<file path="src/rtl/pcileech_reset_sequencer_if.sv">
// Reset sequencer bus: host sideband inputs and
// ordered reset / WAKE# / status outputs.
interface pcileech_reset_sequencer_if;
  logic       soft_rst_req;
  logic       pcie_present;
  logic       pcie_perst_n;
  logic       wake_req;
  logic       rst_com;
  logic       ft601_rst_n;
  logic       rst_fifo;
  logic       rst_pcie;
  logic       pcie_wake_n;
  logic [2:0] seq_state;
  logic       seq_done;
  logic       led_pwronblink;

  modport master (
    output soft_rst_req,
    output pcie_present,
    output pcie_perst_n,
    output wake_req,
    input  rst_com,
    input  ft601_rst_n,
    input  rst_fifo,
    input  rst_pcie,
    input  pcie_wake_n,
    input  seq_state,
    input  seq_done,
    input  led_pwronblink
  );

  modport slave (
    input  soft_rst_req,
    input  pcie_present,
    input  pcie_perst_n,
    input  wake_req,
    output rst_com,
    output ft601_rst_n,
    output rst_fifo,
    output rst_pcie,
    output pcie_wake_n,
    output seq_state,
    output seq_done,
    output led_pwronblink
  );
endinterface

</file>
<file path="src/rtl/pcileech_reset_sequencer.sv">
// Ordered COM -> FIFO -> PCIe reset release with
// PERST#/PRSNT tracking, WAKE# pulse and power-on blink.
module pcileech_reset_sequencer #(
  parameter int PARAM_POR_CYCLES   = 64,
  parameter int PARAM_STAGE_GAP    = 8,
  parameter int PARAM_PERST_FILTER = 16,
  parameter int PARAM_WAKE_CYCLES  = 1000,
  parameter int PARAM_BLINK_BIT    = 24
) (
  input logic clk,
  input logic rst,
  pcileech_reset_sequencer_if.slave bus
);

  localparam int STG_MAX =
    (PARAM_POR_CYCLES > PARAM_STAGE_GAP) ?
    PARAM_POR_CYCLES : PARAM_STAGE_GAP;
  localparam int STG_W  = $clog2(STG_MAX + 1);
  localparam int FLT_W  = $clog2(PARAM_PERST_FILTER + 1);
  localparam int WAKE_W = $clog2(PARAM_WAKE_CYCLES + 1);
  localparam int TICK_W = PARAM_BLINK_BIT + 4;

  typedef enum logic [2:0] {
    S_POR        = 3'd0,
    S_COM        = 3'd1,
    S_FIFO       = 3'd2,
    S_WAIT_PERST = 3'd3,
    S_RUN        = 3'd4
  } state_e;

  state_e              state_q, state_d;
  logic [STG_W-1:0]    stg_q, stg_d;
  logic                prs_s1_q, prs_s2_q;
  logic                perst_s1_q, perst_s2_q;
  logic                perst_filt_q, perst_filt_d;
  logic [FLT_W-1:0]    flt_q, flt_d;
  logic                wake_act_q, wake_act_d;
  logic [WAKE_W-1:0]   wake_cnt_q, wake_cnt_d;
  logic [TICK_W-1:0]   tick_q, tick_d;
  logic                rst_com_q, rst_com_d;
  logic                rst_fifo_q, rst_fifo_d;
  logic                rst_pcie_q, rst_pcie_d;
  logic                wake_n_q, wake_n_d;
  logic                done_q, done_d;
  logic                led_q, led_d;
  logic                link_ok;
  logic                stg_end_por;
  logic                stg_end_gap;

  // Filter flips after PARAM_PERST_FILTER stable synced cycles
  always_comb begin
    flt_d        = '0;
    perst_filt_d = perst_filt_q;
    if (perst_s2_q != perst_filt_q) begin
      if (flt_q == FLT_W'(PARAM_PERST_FILTER - 1)) begin
        perst_filt_d = perst_s2_q;
      end else begin
        flt_d = flt_q + FLT_W'(1);
      end
    end
  end

  assign link_ok     = perst_filt_d & prs_s2_q;
  assign stg_end_por = stg_q == STG_W'(PARAM_POR_CYCLES - 1);
  assign stg_end_gap = stg_q == STG_W'(PARAM_STAGE_GAP - 1);

  always_comb begin
    state_d = state_q;
    stg_d   = stg_q;
    case (state_q)
      S_POR: begin
        stg_d = stg_q + STG_W'(1);
        if (stg_end_por) state_d = S_COM;
      end
      S_COM: begin
        stg_d = stg_q + STG_W'(1);
        if (stg_end_gap) state_d = S_FIFO;
      end
      S_FIFO: begin
        stg_d = stg_q + STG_W'(1);
        if (stg_end_gap)
          state_d = link_ok ? S_RUN : S_WAIT_PERST;
      end
      S_WAIT_PERST: begin
        if (link_ok) state_d = S_RUN;
      end
      S_RUN: begin
        if (!link_ok) state_d = S_WAIT_PERST;
      end
      default: state_d = S_POR;
    endcase
    if (bus.soft_rst_req) state_d = S_POR;
    if (bus.soft_rst_req || state_d != state_q)
      stg_d = '0;
  end

  always_comb begin
    wake_act_d = wake_act_q;
    wake_cnt_d = wake_cnt_q;
    if (wake_act_q) begin
      if (wake_cnt_q == WAKE_W'(PARAM_WAKE_CYCLES - 1))
        wake_act_d = 1'b0;
      else
        wake_cnt_d = wake_cnt_q + WAKE_W'(1);
    end else if (bus.wake_req && prs_s2_q &&
                 (state_q == S_WAIT_PERST ||
                  state_q == S_RUN)) begin
      wake_act_d = 1'b1;
      wake_cnt_d = '0;
    end
    if (state_d == S_POR || !prs_s2_q)
      wake_act_d = 1'b0;
  end

  always_comb begin
    tick_d = tick_q;
    if (!tick_q[TICK_W-1]) tick_d = tick_q + TICK_W'(1);
    led_d      = tick_d[PARAM_BLINK_BIT] &
                 ~tick_d[TICK_W-1];
    rst_com_d  = state_d == S_POR;
    rst_fifo_d = state_d == S_POR || state_d == S_COM;
    rst_pcie_d = state_d != S_RUN;
    done_d     = state_d == S_RUN;
    wake_n_d   = ~wake_act_d;
  end

  always_ff @(posedge clk) begin
    if (rst) begin
      state_q      <= S_POR;
      stg_q        <= '0;
      prs_s1_q     <= 1'b0;
      prs_s2_q     <= 1'b0;
      perst_s1_q   <= 1'b0;
      perst_s2_q   <= 1'b0;
      perst_filt_q <= 1'b0;
      flt_q        <= '0;
      wake_act_q   <= 1'b0;
      wake_cnt_q   <= '0;
      tick_q       <= '0;
      rst_com_q    <= 1'b1;
      rst_fifo_q   <= 1'b1;
      rst_pcie_q   <= 1'b1;
      wake_n_q     <= 1'b1;
      done_q       <= 1'b0;
      led_q        <= 1'b0;
    end else begin
      state_q      <= state_d;
      stg_q        <= stg_d;
      prs_s1_q     <= bus.pcie_present;
      prs_s2_q     <= prs_s1_q;
      perst_s1_q   <= bus.pcie_perst_n;
      perst_s2_q   <= perst_s1_q;
      perst_filt_q <= perst_filt_d;
      flt_q        <= flt_d;
      wake_act_q   <= wake_act_d;
      wake_cnt_q   <= wake_cnt_d;
      tick_q       <= tick_d;
      rst_com_q    <= rst_com_d;
      rst_fifo_q   <= rst_fifo_d;
      rst_pcie_q   <= rst_pcie_d;
      wake_n_q     <= wake_n_d;
      done_q       <= done_d;
      led_q        <= led_d;
    end
  end

  assign bus.rst_com        = rst_com_q;
  assign bus.ft601_rst_n    = ~rst_com_q;
  assign bus.rst_fifo       = rst_fifo_q;
  assign bus.rst_pcie       = rst_pcie_q;
  assign bus.pcie_wake_n    = wake_n_q;
  assign bus.seq_state      = state_q;
  assign bus.seq_done       = done_q;
  assign bus.led_pwronblink = led_q;

endmodule
</file>
<file path="src/flat_wrapper.sv">
// flat-port wrapper written by rule: the top's interface ports become plain ports
module pcileech_reset_sequencer_flat 
#(
  parameter int PARAM_POR_CYCLES   = 64,
  parameter int PARAM_STAGE_GAP    = 8,
  parameter int PARAM_PERST_FILTER = 16,
  parameter int PARAM_WAKE_CYCLES  = 1000,
  parameter int PARAM_BLINK_BIT    = 24
)
  (clk, rst, bus_soft_rst_req, bus_pcie_present, bus_pcie_perst_n, bus_wake_req, bus_rst_com, bus_ft601_rst_n, bus_rst_fifo, bus_rst_pcie, bus_pcie_wake_n, bus_seq_state, bus_seq_done, bus_led_pwronblink);
  pcileech_reset_sequencer_if bus_i ();
  input logic clk;
  input logic rst;
  input wire logic [$bits(bus_i.soft_rst_req)-1:0] bus_soft_rst_req;
  input wire logic [$bits(bus_i.pcie_present)-1:0] bus_pcie_present;
  input wire logic [$bits(bus_i.pcie_perst_n)-1:0] bus_pcie_perst_n;
  input wire logic [$bits(bus_i.wake_req)-1:0] bus_wake_req;
  output wire logic [$bits(bus_i.rst_com)-1:0] bus_rst_com;
  output wire logic [$bits(bus_i.ft601_rst_n)-1:0] bus_ft601_rst_n;
  output wire logic [$bits(bus_i.rst_fifo)-1:0] bus_rst_fifo;
  output wire logic [$bits(bus_i.rst_pcie)-1:0] bus_rst_pcie;
  output wire logic [$bits(bus_i.pcie_wake_n)-1:0] bus_pcie_wake_n;
  output wire logic [$bits(bus_i.seq_state)-1:0] bus_seq_state;
  output wire logic [$bits(bus_i.seq_done)-1:0] bus_seq_done;
  output wire logic [$bits(bus_i.led_pwronblink)-1:0] bus_led_pwronblink;
  assign bus_i.soft_rst_req = bus_soft_rst_req;
  assign bus_i.pcie_present = bus_pcie_present;
  assign bus_i.pcie_perst_n = bus_pcie_perst_n;
  assign bus_i.wake_req = bus_wake_req;
  assign bus_rst_com = bus_i.rst_com;
  assign bus_ft601_rst_n = bus_i.ft601_rst_n;
  assign bus_rst_fifo = bus_i.rst_fifo;
  assign bus_rst_pcie = bus_i.rst_pcie;
  assign bus_pcie_wake_n = bus_i.pcie_wake_n;
  assign bus_seq_state = bus_i.seq_state;
  assign bus_seq_done = bus_i.seq_done;
  assign bus_led_pwronblink = bus_i.led_pwronblink;
  pcileech_reset_sequencer #(.PARAM_POR_CYCLES(PARAM_POR_CYCLES), .PARAM_STAGE_GAP(PARAM_STAGE_GAP), .PARAM_PERST_FILTER(PARAM_PERST_FILTER), .PARAM_WAKE_CYCLES(PARAM_WAKE_CYCLES), .PARAM_BLINK_BIT(PARAM_BLINK_BIT)) u_core (.clk(clk), .rst(rst), .bus(bus_i));
endmodule
</file>
<file path="config.mk">
export PLATFORM = asap7
export DESIGN_NAME = pcileech_reset_sequencer_flat
export DESIGN_NICKNAME = d
export VERILOG_FILES = /design/src/rtl/pcileech_reset_sequencer_if.sv /design/src/rtl/pcileech_reset_sequencer.sv /design/src/flat_wrapper.sv
export SDC_FILE = /design/constraint.sdc
export NUM_CORES = 1
export LEC_CHECK = 0
export BUFFER_PORTS_ARGS = -buffer_cell BUFx2_ASAP7_75t_R
export CAP_MARGIN = 20
export CORE_MARGIN = 3
export CORE_UTILIZATION = 55
export CORNER = TC
export DETAILED_ROUTE_END_ITERATION = 7
export PLACE_DENSITY = 0.78
export SYNTH_ARGS = -nofsm -noshare
export SYNTH_HDL_FRONTEND = slang
export SYNTH_SLANG_ARGS = --single-unit
</file>
<file path="constraint.sdc">
# times in ps, capacitances in fF
create_clock -name clk -period 310 [get_ports clk]
set_input_delay 62 -clock clk [delete_from_list [all_inputs] [get_ports clk]]
set_output_delay 62 -clock clk [all_outputs]
set_load 1 [all_outputs]
</file>
# ---- Word-level counts from Yosys, hierarchy flattened
# Index checks and enable logic that the tools add are counted.
dict set report totals {
  ff_bits 65
  word_cells 74
  output_inout_bits 10
  inputBits 6
}
dict set report op_classes {
  n_eq_ne 14
  n_mux 18
  add_sub_neg 4
  bitwise_logic 6
  reduce_logical 14
}
# cell n
set ops {}
lappend ops {{two-way mux 10 bit} 3}
lappend ops {{adder 28 x 1 -> 28 bit, second input constant} 1}
lappend ops {{two-way mux 28 bit} 1}
lappend ops {{two-way mux 3 bit} 7}
lappend ops {{one-hot mux 3 bit (5 select lines)} 1}
lappend ops {{adder 10 x 1 -> 10 bit, second input constant} 1}
lappend ops {{== test 10 bit, second input constant} 1}
lappend ops {{adder 7 x 1 -> 7 bit, second input constant} 1}
lappend ops {{== test 7 x 3 -> 1 bit, second input constant} 1}
lappend ops {{== test 7 x 6 -> 1 bit, second input constant} 1}
lappend ops {{== test 3 x 1 -> 1 bit, second input constant} 2}
lappend ops {{== test 3 x 2 -> 1 bit, second input constant} 2}
lappend ops {{== test 3 bit, second input constant} 2}
lappend ops {{logical NOT 3 bit} 2}
lappend ops {{two-way mux 1 bit} 6}
lappend ops {{OR reduction 3 bit} 2}
lappend ops {{adder 5 x 1 -> 5 bit, second input constant} 1}
lappend ops {{== test 5 x 4 -> 1 bit, second input constant} 1}
lappend ops {{logical OR 1 bit} 4}
lappend ops {{NOT 1 bit} 4}
lappend ops {{inequality test 3 bit} 1}
lappend ops {{inequality test 3 bit, second input constant} 1}
lappend ops {{AND 1 bit} 2}
lappend ops {{logical AND 1 bit} 2}
lappend ops {{other kinds (6)} 6}

# ---- Longest topological paths before layout
# Gate-level depths: netlist of the first run.
dict set report depth {
  ltp_word 12
  ltp_mapped 8
  mapped_depth_nobuf 6
}

# ---- Least setup slack after synthesis of the first run
# No wires, ideal clock.
dict set report synth_path {
  path_kind {register to register}
  start {register u_core.tick_q[0]}
  end {register u_core.tick_q[22]}
  arrival_ps 298.8
  required_time_ps 295.2
  slack_ps -3.6
  path_buffers 0
  period_less_slack_ps 313.6
  path_stages_with_launch 7
  setup_ps 14.8
  path_cell_list {DFFHQNx1 > OR3x1 > OR3x1 > OR4x1 > OR4x1 > XOR2x2 > AND2x4}
}
dict set report synth_via {
  elab_chain_len 1
}
# item line_no
set synth_lines {}
lappend synth_lines {{from (decl)} pcileech_reset_sequencer.sv:39} ;# logic [TICK_W-1:0] tick_q, tick_d;
lappend synth_lines {{from (signal assigned)} pcileech_reset_sequencer.sv:157} ;# tick_q <= tick_d;
lappend synth_lines {{adder 28 x 1 -> 28 bit} pcileech_reset_sequencer.sv:117} ;# if (!tick_q[TICK_W-1]) tick_d = tick_q + TICK_W'(1);
# No other way between the ends.
# A chain may end at the register's enable or synchronous reset.

# ---- Worst setup path in the final report of the first run
dict set report layout_path {
  start {register u_core.tick_q[6]}
  end {register u_core.tick_q[22]}
}
# The elaborated chain is that of the path after synthesis.

==> results of run 1 <==
[sequential cells by signal, indices dropped and copies added, names as in the netlist, 3 cells and up]
| signal | flops |
|---|---|
| u_core.wake_cnt_q | 10 |
| u_core.bus.seq_state | 3 |
| u_core.flt_q | 5 |
| u_core.tick_q | 28 |
| u_core.stg_q | 7 |
[synthesized netlist by cell type, types with 9 or more instances]
cell type	instances
AND2x2	23
AND3x1	31
AO21x1	12
DFFHQNx1	64
INVx1	26
NAND2x1	22
NOR2x1	11
OAI21x1	9
OR2x2	12
OR3x1	28
OR4x1	11
XOR2x2	15
[cells by family after synthesis]
kind of cell	after synthesis	synth area share [%]
AOI/OAI and AO/OA	36	10.2
xor gates and xnor gates	20	7.66
buffers and inverters	35	4.42
DFF	64	44.6
and+or+nand+nor	151	33.2
[what timing repair did]
item | CTS | global route
setup buffers | 0 | 1
hold buffers | 0 | 0
setup endpoints to repair | 0 | 1
hold endpoints to repair | 0 | 0
[layout make-up]
type / instances / area [um^2]
Clock buffer: 15 / 2.81
Clock inverter: 1 / 0.102
Fill cell: 374 / 23.3
Inverter: 27 / 1.20
Multi-Input combinational cell: 207 / 21.4
Sequential cell: 64 / 18.7
Tap cell: 62 / 1.81
Timing Repair Buffer: 43 / 3.54
[power groups by stage]
stage / registers (uW) / clock network, uW / logic (uW)
6_report: 246 / 281 / 13.5
5_1_grt: 246 / 291 / 14.3
3_5_place_dp: 257 / 0 / 13.6
2_1_floorplan: 257 / 0 / 9.63
3_3_place_gp: 257 / 0 / 13.5
4_1_cts: 246 / 283 / 13.6
[routing by layer]
metal	global-route usage (%)	wire [um]	vias to the layer above
M7	0	0	-
M6	0	0	0
M5	1.18	16	0
M4	1.56	23	18
M3	7.42	306	59
M2	8.10	281	1383
M1	-	-	1126
[worst max-delay path, stage by stage, from the launching register on]
cell and delay (ps):
DFFHQNx1 59, OR4x1 46, OR3x1 38, OR4x1 53
OR4x1 43, XOR2x2 35, AND2x4 18
[path summary, 6_finish.rpt]
kind | from | slack (ps) | to
max reg2reg | u_core.tick_q[6] | 7 | u_core.tick_q[22]
min | bus_pcie_present | 9 | u_core.prs_s1_q
max | u_core.tick_q[6] | 7 | u_core.tick_q[22]
min reg2reg | u_core.perst_s1_q | 43 | u_core.perst_s2_q
[metrics by stage]
| step | area, um^2 | TNS, ps |
|---|---|---|
| finish | 49.5 | 0 |
| global route | 49.5 | 0 |
| CTS | 49.4 | 0 |
| floorplan | 41.9 | -0.609 |
| detailed placement | 46.5 | 0 |
| global placement | 46.5 | 0 |
==> impl_metrics.csv, run 1 <==
group,metric,value,unit
clocking,cts_buffers,9,
timing,worst_pin_slew,62.3,ps
outcome,status,"finished, final reports clean",
min_path,hold_path.class,"primary input to flip-flop",
drt,wl_per_cell,1.50,um
layout,final_cell_mix,"64 x DFFHQNx1, 31 x AND3x1, 28 x OR3x1, 28 x BUFx3, 26 x INVx1",
pwr,worst_ir_drop_vdd,0.00377,V
global_routing,grt_usage,3.76,%
logic_synthesis,yosys_warnings,1,
global_routing,grt_pass1_wl,1080,um
layout,stdcell_count,419,
timing,holdWs,8.59,ps
timing,fin_ws,7.22,ps
pwr,pwr_density_cell,10900,nW/um^2
pwr,p_clk_share,52.1,%
pwr,comb_power_share,2.5,%
timing,setup_violations,0,
placement,dp_cells,402,
drt,drt-initial-drc-count,25,
layout,final_nets,358,
placement,portBuffers,15,
global_routing,grt_pass1_vias,2509,
placement,gp_congestion,0.535,
critical_path,cp-end-kind,"flip-flop",
clocking,root_buffer,"BUFx2",
logic_synthesis,syn_area,41.9,um^2
timing,fin_crit,303,ps
timing,hold_violations,0,
critical_path,rr_worst_depth,6,
pwr,p_sw_share,19.4,%
logic_synthesis,seq_area_frac_synth,44.6,%
critical_path,critPathKind,"flip-flop to flip-flop",
logic_synthesis,yosys.area.top_type,"DFFHQNx1",
clocking,cts_resized,0,
clocking,cts_tree,"built",
placement,dpl.hpwl,482,um
pwr,p_leak,0.0497,uW
pwr,seq_power_share,45.4,%
layout,drive_gt1_share,35.0,%
timing,slew_headroom,80.5,%
drt,dr.pass1.iters,2,
logic_synthesis,avgSynthCellArea,0.137,um^2
pwr,power.internal,436,uW
logic_synthesis,ys.flop_type,"DFFHQNx1",
drt,ant_nets,0,
timing,slew_violations,0,
drt,finalWirelength,628,um
critical_path,cp.required,362,ps
logic_synthesis,synth_cells,306,
layout,antenna_cells,0,
clocking,path_clk_slew,38,ps
logic_synthesis,synthArstFlopShare,0,%
pwr,p_sw,105,uW
logic_synthesis,ys_types,32,
drt,drc,0,
flow_run,drv_cap,0,
timing,rsz0062_at_grt,"no",
drt,routed_via_density,6.17,
timing,finalCritPeriodShare,97.7,%
critical_path,cp_data_arrival_time,354,ps
global_routing,grt_max_degree,21,
logic_synthesis,synth_area_leaders,"DFFHQNx1 45%, AND3x1 6.5%, OR3x1 5.8%",
floorplanning,start_util,57.5,%
clocking,cts_buffer_depth,2,
critical_path,crit_fanout,5,
floorplanning,design.die.area,217,um^2
logic_synthesis,yosys.area.top_type_share,44.6,%
layout,fin_util,68.0,%
clocking,insertion_delay,65,ps
layout,area_growth,18.2,%
critical_path,worstSetupStartpointType,"flip-flop",
floorplanning,core_region_area,72.8,um^2
logic_synthesis,synth_fp_nets,312,
logic_synthesis,ys_ff_latch,64,
layout,mostFrequentLayoutCell,"DFFHQNx1",
drt,vias,2586,
floorplanning,rows,31,
clocking,cts_sinks,64,
pwr,p_total,541,uW
global_routing,gr-total-overflow,0,
timing,fin_worst_skew,7.17,ps
clocking,htree_num_levels,3,
floorplanning,fp.dieW,14.7,um
floorplanning,die_y,14.7,um
placement,dp_worst_setup_slack,10.6,ps
min_path,hold_depth,2,
timing,fmaxAchievable,3300,MHz
floorplanning,ios,16,
(Power assumes the default switching activity.)
==> run 2: changes to the inputs <==
--- a/config.mk
+++ b/config.mk
@@ -7,6 +7,7 @@
 export LEC_CHECK = 0
 export BUFFER_PORTS_ARGS = -buffer_cell BUFx2_ASAP7_75t_R
 export CAP_MARGIN = 20
+export CORE_ASPECT_RATIO = 0.8
 export CORE_MARGIN = 3
 export CORE_UTILIZATION = 55
 export CORNER = TC
==> impl_metrics.csv, run 2 (synthesis gave the netlist of run 1 again) <==
group,metric,value,unit
outcome,status,"finished, final reports clean",
timing,fin_ws,4.44,ps
timing,fin_worst_skew,6.29,ps
global_routing,grt_usage,3.68,%
drt,drt-initial-drc-count,52,
pwr,p_total,463,uW
clocking,cts_tree,"built",
global_routing,grt_pass1_vias,2428,
floorplanning,die_y,13.8,um
timing,worst_pin_slew,84.7,ps
clocking,insertion_delay,65,ps
global_routing,grt_pass1_wl,1070,um
critical_path,crit_fanout,4,
drt,ant_nets,0,
timing,setup_violations,0,
floorplanning,design.die.area,217,um^2
layout,area_growth,16.3,%
critical_path,cp_data_arrival_time,356,ps
clocking,path_clk_slew,39,ps
placement,gp_congestion,0.540,
pwr,pwr_density_cell,9510,nW/um^2
clocking,cts_sinks,64,
layout,reg.largest.list,"u_core.tick_q: 28 flops, u_core.wake_cnt_q: 10 flops, u_core.stg_q: 7 flops",
layout,mostFrequentLayoutCell,"DFFHQNx1",
drt,routed_via_density,6.48,
drt,wl_per_cell,1.56,um
timing,slew_violations,0,
timing,slew_headroom,73.5,%
placement,dp_worst_setup_slack,6.74,ps
placement,dpl.hpwl,479,um
clocking,root_buffer,"BUFx2",
floorplanning,ios,16,
pwr,p_leak,0.0488,uW
timing,holdWs,11.2,ps
min_path,hold_path.class,"primary input to flip-flop",
timing,hold_violations,0,
critical_path,worstSetupStartpointType,"flip-flop",
pwr,worst_ir_drop_vdd,0.00438,V
min_path,hold_start,"bus_pcie_present",
global_routing,grt_max_degree,33,
floorplanning,core_region_area,73.5,um^2
floorplanning,rows,28,
placement,portBuffers,15,
pwr,power.internal,353,uW
global_routing,gr-total-overflow,0,
layout,largest_reg_flops,28,
layout,antenna_cells,0,
critical_path,r2r_setup_slack,4,ps
pwr,p_sw_share,23.8,%
floorplanning,fp.dieW,15.8,um
layout,drive_gt1_share,35.8,%
timing,finalCritPeriodShare,98.6,%
drt,vias,2696,
drt,dr.pass1.iters,3,
layout,final_cell_mix,"64 x DFFHQNx1, 31 x AND3x1, 30 x BUFx3, 28 x OR3x1, 26 x INVx1",
layout,fillCellCount,377,
floorplanning,start_util,57.0,%
critical_path,rr_worst_depth,7,
critical_path,critPathKind,"flip-flop to flip-flop",
pwr,p_sw,110,uW
layout,fin_util,66.3,%
timing,fin_crit,306,ps
drt,drc,0,
min_path,hold_depth,2,
critical_path,worstReg2RegEnd,"u_core.tick_q[15]",
layout,final_nets,361,
pwr,p_clk_share,44.1,%
pwr,comb_power_share,2.9,%
layout,largest-register,"u_core.tick_q",
critical_path,cp.required,361,ps
drt,finalWirelength,650,um
critical_path,cp-end-kind,"flip-flop",
clocking,cts_buffer_depth,2,
min_path,hold_end,"u_core.prs_s1_q",
flow_run,drv_cap,0,
critical_path,rr_startpoint,"u_core.tick_q[1]",
clocking,htree_num_levels,3,
clocking,cts_buffers,9,
pwr,seq_power_share,53.0,%
timing,fmaxAchievable,3270,MHz
-- run 2: cell count changes in the layout (fill, tap and decap cells not counted), moves of 2 or more --
cell    before  now
BUFx3       28   30
BUFx10       2    0
BUFx24       4    2
INVx6        0    2
-- run 2: critical path: stages, from the launching register on --
cell	delay (ps)
DFFHQNx1	66
OR3x1	38
OR3x1	34
BUFx3	21
OR3x1	40
OR4x1	49
OR2x2	30
AOI21x1	12
-- run 2: cell type report --
class                   count  area, um^2  area share, %
clock inverters             5       0.510           1.05
repair buffers             46        3.79           7.78
clock buffers              11        1.53           3.14
inverters                  27        1.20           2.46
multi-input cells         207        21.4           43.9
well taps                  56        1.63           3.35
flip-flops and latches     64        18.7           38.3
-- run 2: worst max path at each step --
| stage | from | to | slack, ps |
|---|---|---|---|
| 2_1_floorplan | u_core.tick_q[0] | u_core.tick_q[22] | -0.6 |
| 3_3_place_gp | u_core.tick_q[6] | u_core.tick_q[22] | 12 |
| 3_5_place_dp | u_core.tick_q[6] | u_core.tick_q[22] | 7 |
| 4_1_cts | u_core.tick_q[5] | u_core.tick_q[22] | 0.2 |
| 5_1_grt | u_core.tick_q[5] | u_core.tick_q[22] | -1 |
| 6_report | u_core.tick_q[1] | u_core.tick_q[15] | 4 |
-- run 2: repair_timing --
item | CTS | global route
hold endpoints to repair | 0 | 1
endpoints found under the setup margin | 0 | 3
hold buffers | 0 | 1
resized for setup | 0 | 1
setup buffers | 0 | 5
-- run 2: power groups by stage --
stage	combinational, uW	sequential (uW)	clock (uW)
after floorplan	9.63	257	0
after global routing	14.4	245	215
final	13.6	245	204
after detailed placement	13.4	257	0
after CTS	13.5	245	208
after global placement	13.3	257	0
-- run 2: per-layer routing --
layer  track usage (%)  routed length [um]  share of wire (%)
M2                8.59                 290                 45
M7                   0                   0                  0
M3                6.42                 297                 46
M5                1.38                  23                3.5
M4                1.66                  39                6.0
M6                   0                   0                  0
-- run 2: metrics by stage --
| stage | cells | TNS, ps | cell area [um^2] |
|---|---|---|---|
| floorplan | 306 | -0.609 | 41.9 |
| global placement | 394 | 0 | 46.1 |
| detailed placement | 394 | 0 | 46.1 |
| CTS | 410 | 0 | 48.2 |
| global route | 416 | -2.78 | 48.7 |
| finish | 416 | 0 | 48.7 |
==> run 3: changes to the inputs <==
--- a/config.mk
+++ b/config.mk
@@ -13,6 +13,8 @@
 export CORNER = TC
 export DETAILED_ROUTE_END_ITERATION = 7
 export PLACE_DENSITY = 0.78
+export REMOVE_ABC_BUFFERS = 1
+export SLEW_MARGIN = 30
 export SYNTH_ARGS = -nofsm -noshare
 export SYNTH_HDL_FRONTEND = slang
 export SYNTH_SLANG_ARGS = --single-unit
==> impl_metrics.csv, run 3 (synthesis gave the netlist of run 1 again) <==
group,metric,value,unit
drt,drt-initial-drc-count,50,
critical_path,critical_path.slowest_cell,"DFFHQNx1",
drt,routed.top_layer,"M5",
layout,reg.largest.list,"u_core.tick_q: 28 flops, u_core.wake_cnt_q: 10 flops, u_core.stg_q: 7 flops",
clocking,postCtsHoldBufs,0,
drt,vias,2621,
layout,mostFrequentLayoutCell,"DFFHQNx1",
timing,slew_violations,0,
drt,finalWirelength,635,um
clocking,htree_num_levels,3,
critical_path,crit_end,"u_core.tick_q[22]",
drt,wl_m4,38,um
critical_path,crit_fanout,6,
min_path,hold_start,"bus_pcie_present",
layout,stdcell_count,411,
timing,fin_crit,301,ps
layout,drive_gt1_share,34.6,%
layout,largest-register,"u_core.tick_q",
critical_path,cpMostUsedCell,"OR4x1",
placement,gp_congestion,0.550,
flow_run,drv_cap,0,
critical_path,worstSetupStartpointType,"flip-flop",
floorplanning,core_region_area,73.5,um^2
clocking,cts_sinks,64,
timing,holdWs,15.7,ps
layout,fillCellCount,370,
floorplanning,fp.dieW,15.8,um
timing,fmaxAchievable,3320,MHz
pwr,worst_ir_drop_vdd,0.00240,V
layout,area_growth,13.5,%
drt,dr.pass1.iters,4,
min_path,hold_path.class,"primary input to flip-flop",
clocking,path_clk_slew,30,ps
clocking,cts_tree,"built",
timing,setup_violations,0,
timing,slew_headroom,74.3,%
drt,wl_per_cell,1.55,um
outcome,status,"finished, final reports clean",
drt,drc,0,
global_routing,grt_usage,3.56,%
critical_path,slowest_delay,70,ps
placement,portBuffers,15,
timing,worst_pin_slew,82.4,ps
timing,finalCritPeriodShare,97.2,%
critical_path,setup.worst_path.start,"u_core.tick_q[27]",
critical_path,path_cells,"INVx1, OR3x1, OR4x1, OR4x1, XOR2x2, AND2x4",
floorplanning,die_y,13.8,um
timing,hold_violations,0,
timing,rsz0062_at_grt,"yes",
drt,ant_nets,0,
floorplanning,rows,28,
global_routing,grt_pass1_wl,1040,um
clocking,cts_buffer_depth,2,
clocking,postCtsSetupRepairBufs,0,
critical_path,rr_startpoint,"u_core.tick_q[27]",
global_routing,gr-total-overflow,0,
layout,largest_reg_flops,28,
floorplanning,ios,16,
layout,fin_util,64.7,%
floorplanning,start_util,57.0,%
clocking,insertion_delay,61,ps
floorplanning,design.die.area,217,um^2
timing,fin_tns_setup,0,ps
critical_path,cp-end-kind,"flip-flop",
clocking,cts_resized,0,
critical_path,r2r_setup_slack,9,ps
placement,dpl.hpwl,471,um
critical_path,cp_data_arrival_time,354,ps
pwr,pwr_density_cell,8330,nW/um^2
drt,routed_via_density,6.38,
layout,antenna_cells,0,
global_routing,grt_max_degree,33,
clocking,root_buffer,"BUFx2",
critical_path,worstReg2RegEnd,"u_core.tick_q[22]",
layout,final_cell_mix,"64 x DFFHQNx1, 31 x AND3x1, 29 x BUFx2, 28 x OR3x1, 27 x BUFx3",
pwr,p_leak,0.0466,uW
min_path,hold_depth,2,
critical_path,rr_worst_depth,6,
drt,wirelength_m2,280,um
clocking,cts_buffers,9,
critical_path,cp.required,362,ps
critical_path,critPathKind,"flip-flop to flip-flop",
placement,dp_cells,394,
pwr,p_total,396,uW
layout,final_nets,357,
drt,dr_wl_m3,294,um
timing,fin_worst_skew,5.19,ps
global_routing,grt_pass1_vias,2423,
==> run 3: changes by cell type in the layout (fill, tap and decap cells not counted) <==
cell	delta
BUFx2	+4
INVx5	-2
OR4x2	-1
BUFx3	-3
INVx6	-2
OR4x1	+1
BUFx10	+1
BUFx24	-2
INVx3	-1
==> run 3: report_power, final <==
part / internal [uW] / switching, uW / leakage (uW)
logic: 5.90 / 7.36 / 0.0313
registers: 244 / 1.49 / 0.0140
clock network: 58.0 / 78.6 / 0.00126
==> run 3: through the flow <==
step | setup slack (ps) | area, um^2
detailed placement | 6.63 | 46.1
global route | -0.771 | 47.5
floorplan | -8.87 | 41.2
CTS | 5.00 | 47.4
global placement | 11.6 | 46.1
finish | 8.71 | 47.5
==> run 3: worst min path at each step <==
stage,to,slack (ps)
after floorplan,u_core.perst_s2_q,48
after global placement,u_core.perst_s2_q,49
after detailed placement,u_core.perst_s2_q,49
after CTS,u_core.perst_s1_q,13
after global routing,u_core.perst_s1_q,8
final,u_core.prs_s1_q,16
==> run 3: layout make-up <==
type / instances / area, um^2 / area share (%)
multi-input cells: 207 / 21.4 / 44.9
flip-flops and latches: 64 / 18.7 / 39.3
repair buffers: 42 / 3.46 / 7.27
well taps: 56 / 1.63 / 3.44
clock buffers: 15 / 1.22 / 2.58
inverters: 27 / 1.20 / 2.52
==> run 3: critical path, delay by kind of cell (launching register included) <==
family | cells | cell delay, ps
and+or+nand+nor | 4 | 156
DFF | 1 | 70
xor gates and xnor gates | 1 | 35
buffers and inverters | 1 | 31
==> run 3: per-layer routing <==
layer  global-route usage, %  vias up
M1                         -     1123
M5                      1.49        0
M2                      7.89     1386
M4                      1.59       19
M6                         0        0
M3                      6.46       93
M7                         0        -
